File: config.mk
export PLATFORM = ihp-sg13g2
export DESIGN_NAME = alu4_result_collector
export DESIGN_NICKNAME = d
export VERILOG_FILES = /design/src/rtl/alu4_result_collector.sv
export SDC_FILE = /design/constraint.sdc
export NUM_CORES = 1
export LEC_CHECK = 0
export BUFFER_PORTS_ARGS = -buffer_cell sg13g2_buf_2
export CORE_MARGIN = 25
export CORE_UTILIZATION = 55
export DETAILED_ROUTE_END_ITERATION = 8
export PLACE_DENSITY = 0.84
export SETUP_SLACK_MARGIN = 0.15
export SYNTH_ARGS = -nofsm -noshare
export SYNTH_HDL_FRONTEND = slang
export SYNTH_SLANG_ARGS = --single-unit
export TNS_END_PERCENT = 1
File: constraint.sdc
create_clock -name clk -period 3 [get_ports clk]
set_clock_uncertainty 0.1 [all_clocks]
set_input_delay 0.75 -clock clk [delete_from_list [all_inputs] [get_ports clk]]
set_output_delay 0.75 -clock clk [all_outputs]
set_load 0.01 [all_outputs]
File: src/rtl/alu4_result_collector.sv
// alu4_result_collector
// Collects per-nibble outputs of the 4-bit ALU slice into one wide word.
// Each nibble carries 4 result bits and 4 flag bits. The word is built LSB
// nibble first and handed to a consumer through a single-entry output register.
//
// State table:
//   IDLE  | no word in progress, waiting for an sop nibble
//   ACCUM | word in progress, idx_q is the next nibble position
//   HOLD  | completed word held in output register until out_ready
//
// Ports:
//   clk, rst_n         clock (rising edge), async active-low reset
//   in_valid/in_ready  nibble handshake
//   in_sop             nibble is nibble 0 of a new word
//   in_res, in_flg     ALU result and flag nibbles
//   out_valid/ready    assembled word handshake
//   out_word           assembled word, nibble 0 in bits [3:0]
//   out_flg_last       flags of the most significant nibble
//   out_flg_any        OR of all flag nibbles of the word
//   out_zero           out_word == 0, registered with the word
//   err_cnt            saturating count of dropped or orphaned nibbles/words
module alu4_result_collector #(
  parameter int NIBBLES = 4,
  parameter int CNT_W   = 8
) (
  input  logic                 clk,
  input  logic                 rst_n,
  input  logic                 in_valid,
  output logic                 in_ready,
  input  logic                 in_sop,
  input  logic [3:0]           in_res,
  input  logic [3:0]           in_flg,
  output logic                 out_valid,
  input  logic                 out_ready,
  output logic [4*NIBBLES-1:0] out_word,
  output logic [3:0]           out_flg_last,
  output logic [3:0]           out_flg_any,
  output logic                 out_zero,
  output logic [CNT_W-1:0]     err_cnt
);

  localparam int W     = 4 * NIBBLES;
  localparam int IDX_W = $clog2(NIBBLES);

  localparam logic [1:0] IDLE  = 2'd0;
  localparam logic [1:0] ACCUM = 2'd1;
  localparam logic [1:0] HOLD  = 2'd2;

  localparam logic [IDX_W-1:0] LAST_IDX = IDX_W'(NIBBLES - 1);

  logic [1:0]       state_q, state_d;
  logic [IDX_W-1:0] idx_q, idx_d;
  logic [W-1:0]     acc_q, acc_d;
  logic [3:0]       flg_acc_q, flg_acc_d;
  logic [W-1:0]     out_word_q, out_word_d;
  logic [3:0]       out_flg_last_q, out_flg_last_d;
  logic [3:0]       out_flg_any_q, out_flg_any_d;
  logic             out_zero_q, out_zero_d;
  logic [CNT_W-1:0] err_cnt_q, err_cnt_d;

  logic         accept;
  logic         err_inc;
  logic [W-1:0] word_full;
  logic [3:0]   flg_full;

  assign in_ready = (state_q != HOLD) | out_ready;
  assign accept   = in_valid & in_ready;

  always_comb begin
    state_d        = state_q;
    idx_d          = idx_q;
    acc_d          = acc_q;
    flg_acc_d      = flg_acc_q;
    out_word_d     = out_word_q;
    out_flg_last_d = out_flg_last_q;
    out_flg_any_d  = out_flg_any_q;
    out_zero_d     = out_zero_q;
    err_cnt_d      = err_cnt_q;
    err_inc        = 1'b0;

    // Accumulator with the incoming nibble merged in; only consumed on accept,
    // so undriven data outside a handshake never reaches a flop.
    word_full                   = acc_q;
    word_full[{idx_q, 2'b00} +: 4] = in_res;
    flg_full                    = flg_acc_q | in_flg;

    // Handoff frees the output register; a same-cycle nibble is then
    // treated exactly as in IDLE.
    if (state_q == HOLD && out_ready) begin
      state_d = IDLE;
    end

    if (accept) begin
      if (in_sop) begin
        if (state_q == ACCUM) begin
          err_inc = 1'b1;
        end
        state_d   = ACCUM;
        idx_d     = IDX_W'(1);
        acc_d     = W'(in_res);
        flg_acc_d = in_flg;
      end else if (state_q == ACCUM) begin
        acc_d     = word_full;
        flg_acc_d = flg_full;
        if (idx_q == LAST_IDX) begin
          out_word_d     = word_full;
          out_flg_last_d = in_flg;
          out_flg_any_d  = flg_full;
          out_zero_d     = (word_full == '0);
          idx_d          = '0;
          state_d        = HOLD;
        end else begin
          idx_d = idx_q + IDX_W'(1);
        end
      end else begin
        err_inc = 1'b1;
      end
    end

    if (err_inc && (err_cnt_q != '1)) begin
      err_cnt_d = err_cnt_q + CNT_W'(1);
    end
  end

  always_ff @(posedge clk or negedge rst_n) begin
    if (!rst_n) begin
      state_q        <= IDLE;
      idx_q          <= '0;
      acc_q          <= '0;
      flg_acc_q      <= '0;
      out_word_q     <= '0;
      out_flg_last_q <= '0;
      out_flg_any_q  <= '0;
      out_zero_q     <= 1'b1;
      err_cnt_q      <= '0;
    end else begin
      state_q        <= state_d;
      idx_q          <= idx_d;
      acc_q          <= acc_d;
      flg_acc_q      <= flg_acc_d;
      out_word_q     <= out_word_d;
      out_flg_last_q <= out_flg_last_d;
      out_flg_any_q  <= out_flg_any_d;
      out_zero_q     <= out_zero_d;
      err_cnt_q      <= err_cnt_d;
    end
  end

  assign out_valid    = (state_q == HOLD);
  assign out_word     = out_word_q;
  assign out_flg_last = out_flg_last_q;
  assign out_flg_any  = out_flg_any_q;
  assign out_zero     = out_zero_q;
  assign err_cnt      = err_cnt_q;

endmodule

==> results of run 1 <==
[layout make-up]
class,count,area (um^2)
Clock buffer,17,392
Clock inverter,7,38.1
Fill cell,391,2690
Inverter,15,81.6
Multi-Input combinational cell,177,1910
Sequential cell,57,2790
Timing Repair Buffer,70,593
[where the power goes]
| part | internal [mW] | switching [mW] | total (mW) |
|---|---|---|---|
| clock network | 0.408 | 0.220 | 0.627 |
| logic | 0.357 | 0.363 | 0.720 |
| registers | 1.45 | 0.142 | 1.60 |
[worst max-delay path by stage]
stage,startpoint,to,depth (start not counted)
4_1_cts,out_ready,in_ready,4
3_5_place_dp,in_sop,out_word[15],6
5_1_grt,out_ready,in_ready,4
6_report,out_ready,in_ready,4
3_3_place_gp,in_sop,out_word[15],6
2_1_floorplan,out_ready,in_ready,2
[layout by cell type, fill, tap and decap left out]
cell type and instances:
and3_1 5, buf_1 23, and4_1 1, a21oi_1 18, o21ai_1 24, nand2b_1 6, a21o_1 11, nor2b_1 8
mux2_1 23, a22oi_1 12, nor2_1 17, buf_4 1, nor3_1 11, xnor2_1 2, inv_1 22, a221oi_1 4
nand2_1 15, xor2_1 2, buf_2 47, nor3_2 2, and2_1 9, dfrbpq_1 57, nand3_1 3, nor4_1 1
buf_8 16, nand4_1 3
[layer usage]
layer	global-route usage	vias up
Metal1	-	1125
Metal2	0.157	982
Metal3	0.0967	57
Metal4	0	0
Metal5	0	-
[per-stage QoR]
| step | hold slack, ns | setup slack [ns] | power, mW | util | cell area, um^2 |
|---|---|---|---|---|---|
| floorplan | 0.172 | 1.26 | 2.04 | - | 4900 |
| global placement | 0.188 | 1.02 | 2.30 | 0.633 | 5370 |
| detailed placement | 0.191 | 1.03 | 2.33 | 0.633 | 5370 |
| CTS | 0.202 | 1.09 | 2.97 | 0.684 | 5800 |
| global route | 0.214 | 1.06 | 3.12 | 0.684 | 5800 |
| finish | 0.201 | 1.09 | 2.94 | 0.684 | 5800 |
[state kept, by name (all words and copies together), names as in the netlist]
register,count
idx_q,2
out_flg_any,4
out_flg_last,4
out_zero,1
out_word,16
err_cnt,8
acc_q,16
state_q,2
flg_acc_q,4
[cells by family (layout without fill, tap and decap cells)]
group	count (synthesis)	after routing	synth area share
AO/OA/AOI/OAI	69	69	0.145
buffers and inverters	29	109	0.0411
XOR/XNOR	4	4	0.0118
AND/OR/NAND/NOR	81	81	0.147
flip-flops	57	57	0.570
multiplexers	23	23	0.0852
==> reports/results.tsv, run 1 <==
stage	metric	value	unit
outcome	status	finished with violations	
outcome	violations	max-fanout violations	
hold_path	min_path_type	reg -> reg	
sta	fmax	0.524	GHz
clock_tree	htreeDepth	4	
clock_tree	tritoncts	built	
detailed_routing	antenna_left	0	
die	taps	0	
synthesis	synth_top_area_frac	0.570	
global_route	grt_pass1_wl	14600	um
clock_tree	cts.path.max_buffers	2	
detailed_routing	vias	2164	
placed_design	port_buffers	47	
placed_design	dp_cells	319	
synthesis	syn_nets	276	
clock_tree	cts_resized	0	
detailed_routing	firstDrtPassIters	4	
worst_setup_path	reg2reg_to	out_zero	
die	die_w	144	um
sta	finalSetupTns	0	ns
detailed_routing	drc	0	
cells_and_area	stdcell_count	343	
die	die_h	144	um
hold_path	min_path_cells	1	
detailed_routing	totalWireLength	8960	um
worst_setup_path	cp-end-kind	output pin	
hold_path	hp-start	idx_q[0]	
clock_tree	clkTransAtPathRegs	0.03	ns
cells_and_area	syn_to_final_growth	18.4	%
worst_setup_path	crit_path_start_kind	primary input	
sta	relSlewSlack	0.876	
die	dieArea	0.0208	mm^2
worst_setup_path	regToRegSetupSlack	1.60	ns
clock_tree	cts_buffers	17	
worst_setup_path	critPathTopFamily	buffers and inverters	
synthesis	syn_avg_cell_area	18.6	um^2
sta	timing.final.crit_share	0.636	
die	ios	48	
die	rows	24	
synthesis	seq_area_frac_synth	0.570	
global_route	grt_max_degree	17	
synthesis	synth.area.top_cells	dfrbpq_1 57%, mux2_1 8.5%, o21ai_1 4.4%, a21oi_1 3.3%, a21o_1 2.9%	
synthesis	synth_most_common_cell	dfrbpq_1	
clock_tree	cts.sink_count	57	
detailed_routing	first_iter_violations	204	
die	initial_core_util	0.577	
cells_and_area	nets	351	
synthesis	synthFlopType	dfrbpq_1	
hold_path	whs_endpoint	idx_q[0]	
sta	slew_violations	0	
sta	drv_fanout	1	
worst_setup_path	worstPathCellList	buf_2, inv_1, nand2_1, buf_2	
worst_setup_path	slowest_stage	buf_2	
flow_run	maxCapViolations	0	
clock_tree	clkLatencyLatePin	0.33	ns
placed_design	place_congestion	0.493	
synthesis	ys_types	25	
power	p_leak	207	nW
worst_setup_path	critPathKind	in -> out	
worst_setup_path	cp.required	2.15	ns
detailed_routing	drt-wirelength-per-cell	26.1	um
synthesis	synth.largest_area_cell	dfrbpq_1	
die	core_region_area	0.00849	mm^2
detailed_routing	metal4_length	292	um
worst_setup_path	critPathArrivalTime	1.06	ns
worst_setup_path	r2r_cells	6	
sta	setup_violations	0	
synthesis	synth_area	0.00490	mm^2
detailed_routing	routed.top_layer	Metal4	
worst_setup_path	cp_max_fo	3	
power	power_density	507	mW/mm^2
synthesis	synth_top_cells_by_count	57 x dfrbpq_1, 24 x o21ai_1, 23 x mux2_1	
detailed_routing	wl_metal2	4590	um
global_route	grt_antenna_before_repair	0	
synthesis	ys_ff_latch	57	
clock_tree	root_buffer	buf_4	
synthesis	synthesis.instances	263	
sta	finalHoldViolations	0	
power	ir_drop	4730	uV
sta	rsz0062_at_grt	false	
detailed_routing	via_per_inst	6.31	
detailed_routing	wl_metal3	4080	um
clock_tree	ctsHoldBuffers	0	
placed_design	hpwlAfterDp	6820	um
global_route	grt_pass1_vias	2230	
worst_setup_path	critPathBufInv	3	
worst_setup_path	r2r_start	idx_q[1]	
global_route	gr-total-overflow	0	
synthesis	synth_warnings	1	
sta	max_slew.worst_pin.slew	0.312	ns
global_route	grt.total_usage	0.0617	
clock_tree	cts_setup_buffers	0	
cells_and_area	drive_gt1_frac	0.192	
sta	fin_crit	1.91	ns
worst_setup_path	critical_path.max_stage_delay	0.11	ns
worst_setup_path	crit_path_frequent_cell	buf_2	
cells_and_area	antenna_cells	0	
No activity file was read; power rests on OpenSTA's default activity.
==> run 2, diff against run 1 <==
- clock period: 3 -> 1.8 ns (I/O delays scaled with it)
==> run 2 against run 1 <==
The flow still finishes with violations (max-fanout violations). Sequential share of layout area shrank 0.31 points. Design area up 0.66%. Critical path depth down 1. Clock-buffer cell count is the same. First-iteration DRC count grew 13%. Worst setup slack got worse by 0.83 ns. Register-to-register slack got worse by 1.2 ns. Sequential power increased by 68%. Cell count grew 1.5%. Largest cell class unchanged.
==> reports/results.tsv, run 2 (synthesized netlist as in run 1, its figures left out) <==
stage	metric	value	unit
power	p_leak	203	nW
sta	finalHoldViolations	0	
sta	timing.final.crit_share	0.853	
placed_design	port_buffers	47	
power	ir_drop	4300	uV
die	core_region_area	0.00849	mm^2
worst_setup_path	reg2reg_to	out_word[5]	
clock_tree	cts.path.max_buffers	2	
detailed_routing	first_iter_violations	230	
cells_and_area	drive_gt1_frac	0.193	
power	intPower	3.70	mW
sta	fin_crit	1.53	ns
placed_design	place_congestion	0.492	
power	seqPwrFrac	0.543	
worst_setup_path	worstPathCellList	nor2b_1, nand2_1, buf_2	
sta	drv_fanout	1	
clock_tree	cts_buffers	17	
cells_and_area	layout_common_cells	57 x dfrbpq_1, 48 x buf_2, 27 x buf_1	
sta	finalWorstSetupSlack	0.265	ns
clock_tree	tritoncts	built	
sta	rsz0062_at_grt	false	
sta	finalSetupTns	0	ns
sta	timing.hold.ws	0.204	ns
placed_design	pre_cts_slack	0.186	ns
power	clkPwrFrac	0.213	
power	swShare	0.250	
die	initial_core_util	0.577	
cells_and_area	syn_to_final_growth	19.2	%
detailed_routing	totalWireLength	9540	um
cells_and_area	nets	356	
hold_path	whs_endpoint	out_flg_any[1]	
hold_path	hp-start	out_flg_any[1]	
clock_tree	ctsHoldBuffers	0	
power	power_density	845	mW/mm^2
detailed_routing	drc	0	
global_route	grt_pass1_vias	2255	
global_route	gr-total-overflow	0	
clock_tree	clkTransAtPathRegs	0.03	ns
detailed_routing	via_per_inst	6.40	
clock_tree	cts_resized	0	
die	die_w	144	um
global_route	grt_pass1_wl	15200	um
die	die_h	144	um
detailed_routing	drt-wirelength-per-cell	27.4	um
worst_setup_path	slowest_stage	dfrbpq_1	
power	power_switching	1.24	mW
clock_tree	clkLatencyLatePin	0.33	ns
detailed_routing	firstDrtPassIters	4	
detailed_routing	vias	2227	
sta	fmax	0.652	GHz
outcome	violations	max-fanout violations	
worst_setup_path	regToRegSetupSlack	0.38	ns
worst_setup_path	cp_max_fo	5	
clock_tree	htreeDepth	4	
flow_run	maxCapViolations	0	
cells_and_area	mostFrequentLayoutCell	dfrbpq_1	
worst_setup_path	r2r_cells	6	
sta	max_slew.worst_pin.slew	0.283	ns
power	combPwrFrac	0.244	
die	dieArea	0.0208	mm^2
cells_and_area	fillers	404	
worst_setup_path	crit_path_start_kind	flip-flop	
die	taps	0	
worst_setup_path	r2r_start	idx_q[1]	
clock_tree	cts.sink_count	57	
sta	relSlewSlack	0.887	
clock_tree	root_buffer	buf_4	
cells_and_area	stdcell_count	348	
worst_setup_path	critical_path.max_stage_delay	0.22	ns
clock_tree	cts_setup_buffers	0	
cells_and_area	antenna_cells	0	
detailed_routing	antenna_left	0	
hold_path	min_path_type	reg -> reg	
global_route	grt_max_degree	17	
outcome	status	finished with violations	
hold_path	min_path_cells	2	
global_route	grt.total_usage	0.0653	
sta	slew_violations	0	
placed_design	hpwlAfterDp	7180	um
global_route	grt_antenna_before_repair	0	
worst_setup_path	cp.required	1.25	ns
worst_setup_path	cp-end-kind	output pin	
die	ios	48	
worst_setup_path	critPathArrivalTime	0.98	ns
die	rows	24	
sta	setup_violations	0	
worst_setup_path	critPathKind	reg -> out	
placed_design	dp_cells	324	
==> run 2: area by class of cell <==
class | instances | area, um^2 | area share
Sequential cell | 57 | 2790 | 0.478
Timing Repair Buffer | 75 | 631 | 0.108
Clock inverter | 7 | 38.1 | 0.00652
Inverter | 15 | 81.6 | 0.0140
Clock buffer | 17 | 392 | 0.0671
Multi-Input combinational cell | 177 | 1910 | 0.326
==> run 2: worst max-delay path by stage <==
stage / startpoint / endpoint / cells after the start
final: state_q[1] / in_ready / 3
after global routing: state_q[1] / in_ready / 3
after CTS: state_q[1] / in_ready / 3
after detailed placement: in_valid / out_word[4] / 6
after global placement: in_valid / out_word[7] / 6
after floorplan: in_sop / acc_q[0] / 6
==> run 2: stage by stage <==
| stage | power [mW] | cell area (um^2) | utilization |
|---|---|---|---|
| after detailed placement | 3.90 | 5410 | 0.637 |
| after global placement | 3.84 | 5410 | 0.637 |
| after global routing | 5.22 | 5840 | 0.688 |
| after CTS | 4.97 | 5840 | 0.688 |
| after floorplan | 3.40 | 4900 | - |
| final | 4.94 | 5840 | 0.688 |
==> run 2: per-layer routing <==
layer,wire (um),up-vias,part of all wire,GRT usage
Metal1,-,1131,-,-
Metal4,564,7,0.059,0
Metal5,46,-,0.0048,0
Metal2,4750,985,0.50,0.171
Metal3,4180,104,0.44,0.0989
==> run 2: critical path: cells and delay by family, from the launching register on <==
kind	cells	cell delay [ns]
and+or+nand+nor	2	0.33
buffers and inverters	1	0.11
DFF	1	0.22
==> run 2: power by group through the flow <==
stage | clock (mW) | combinational [mW] | sequential, mW
final | 1.05 | 1.20 | 2.68
after global routing | 1.13 | 1.35 | 2.74
after CTS | 1.07 | 1.22 | 2.69
after detailed placement | 0 | 1.20 | 2.69
after global placement | 0 | 1.16 | 2.67
after floorplan | 0 | 0.720 | 2.68
==> run 3, diff against run 2 <==
- CORE_ASPECT_RATIO: not set -> 1.75
==> run 3 against run 2 <==
The run still ends with max-fanout violations unresolved. Hold slack got worse by 0.010 ns. Cell count increased by 0.57%. Flip-flop and latch count unchanged. Worst setup slack got worse by 0.011 ns. Via count increased by 1.5%. Register-to-register slack about the same. Non-clock buffer count increased by 2. Combinational power about the same. Sequential share of layout area decreased by 0.12 points. Critical endpoint unchanged. Largest power group unchanged. Highest routed layer is now Metal4.
==> reports/results.tsv, run 3 (synthesized netlist as in run 1, its figures left out) <==
stage	metric	value	unit
outcome	status	finished with violations	
outcome	violations	max-fanout violations	
detailed_routing	wl_metal3	3460	um
sta	drv_fanout	1	
global_route	grt_max_degree	17	
detailed_routing	firstDrtPassIters	4	
placed_design	place_congestion	0.508	
detailed_routing	totalWireLength	9880	um
global_route	grt_antenna_before_repair	0	
die	taps	0	
clock_tree	root_buffer	buf_4	
worst_setup_path	cp_max_fo	5	
hold_path	min_path_cells	2	
cells_and_area	antenna_cells	0	
worst_setup_path	critPathArrivalTime	1.00	ns
detailed_routing	routed.top_layer	Metal4	
clock_tree	cts_resized	0	
cells_and_area	finalInstanceArea	0.00586	mm^2
global_route	grt.total_usage	0.0702	
clock_tree	clkLatencyLatePin	0.33	ns
global_route	grt_pass1_wl	15800	um
worst_setup_path	crit_path_start_kind	flip-flop	
cells_and_area	nets	358	
detailed_routing	drt-wirelength-per-cell	28.2	um
detailed_routing	antenna_left	0	
sta	rsz0062_at_grt	false	
placed_design	hpwlAfterDp	7730	um
sta	fmax	0.647	GHz
clock_tree	cts_buffers	17	
sta	timing.final.crit_share	0.859	
clock_tree	ctsHoldBuffers	0	
sta	finalSetupTns	0	ns
placed_design	dp_cells	326	
global_route	grt_pass1_vias	2234	
die	die_h	175	um
sta	fin_crit	1.55	ns
detailed_routing	first_iter_violations	227	
global_route	gr-total-overflow	0	
clock_tree	cts.path.max_buffers	2	
detailed_routing	drc	0	
clock_tree	clkTransAtPathRegs	0.03	ns
cells_and_area	final_util	0.686	
worst_setup_path	cp.required	1.25	ns
worst_setup_path	cp-end-kind	output pin	
die	ios	48	
hold_path	min_path_type	reg -> reg	
worst_setup_path	critPathKind	reg -> out	
power	power_density	845	mW/mm^2
die	rows	32	
cells_and_area	layout_common_cells	57 x dfrbpq_1, 48 x buf_2, 29 x buf_1	
cells_and_area	drive_gt1_frac	0.191	
cells_and_area	syn_to_final_growth	19.5	%
die	initial_core_util	0.574	
detailed_routing	vias	2261	
placed_design	place_area	0.00543	mm^2
detailed_routing	wl_metal2	5720	um
clock_tree	cts.sink_count	57	
flow_run	maxCapViolations	0	
power	ir_drop	4740	uV
power	p_leak	208	nW
sta	slew_violations	0	
detailed_routing	via_per_inst	6.46	
sta	timing.hold.ws	0.194	ns
cells_and_area	mostFrequentLayoutCell	dfrbpq_1	
cells_and_area	fillers	399	
placed_design	port_buffers	47	
worst_setup_path	r2r_cells	7	
sta	finalHoldViolations	0	
die	dieArea	0.0212	mm^2
clock_tree	cts_setup_buffers	0	
clock_tree	tritoncts	built	
die	die_w	121	um
sta	setup_violations	0	
die	core_region_area	0.00853	mm^2
clock_tree	htreeDepth	4	
sta	max_slew.worst_pin.slew	0.275	ns
cells_and_area	stdcell_count	350	
sta	relSlewSlack	0.890	
detailed_routing	metal4_length	706	um
## run 3: cell types whose count changed in the layout (fill, tap and decap cells not counted), sizes merged
cell  delta
buf      +2
## run 3: final timing paths
| check | start | end | slack [ns] |
|---|---|---|---|
| worst max-delay path | state_q[1] | in_ready | 0.25 |
| worst min-delay path | out_flg_any[0] | out_flg_any[0] | 0.19 |
| worst max register to register | idx_q[1] | out_word[9] | 0.38 |
| worst min register to register | out_flg_any[0] | out_flg_any[0] | 0.19 |
| max in group asynchronous | rst_n | out_flg_last[3] | 0.91 |
| min in group asynchronous | rst_n | acc_q[14] | 0.42 |
## run 3: layout make-up
cell class	count	area, um^2	area share
Sequential cell	57	2790	0.477
Multi-Input combinational cell	177	1910	0.326
Timing Repair Buffer	77	646	0.110
Clock buffer	17	392	0.0669
Inverter	15	81.6	0.0139
Clock inverter	7	38.1	0.00651
## run 3: through the flow
stage | power, mW | setup slack [ns]
2_1_floorplan | 3.40 | 0.409
3_3_place_gp | 3.85 | 0.241
3_5_place_dp | 3.92 | 0.151
4_1_cts | 4.98 | 0.250
5_1_grt | 5.22 | 0.168
6_report | 4.95 | 0.254
## run 3: layer usage
layer	GRT usage	vias up
Metal4	0.00718	0
Metal5	0	-
Metal3	0.0853	114
Metal1	-	1141
Metal2	0.201	1006
## run 3: critical path, stage by stage, from the launching register on
cell and delay (ns):
dfrbpq_1 0.23, nor2b_1 0.21, nand2_1 0.12, buf_2 0.11
## run 3: where the power goes
part	switching, mW	internal [mW]	total [mW]
sequential	0.263	2.42	2.69
clock	0.367	0.679	1.05
combinational	0.614	0.599	1.21
total	1.24	3.70	4.95
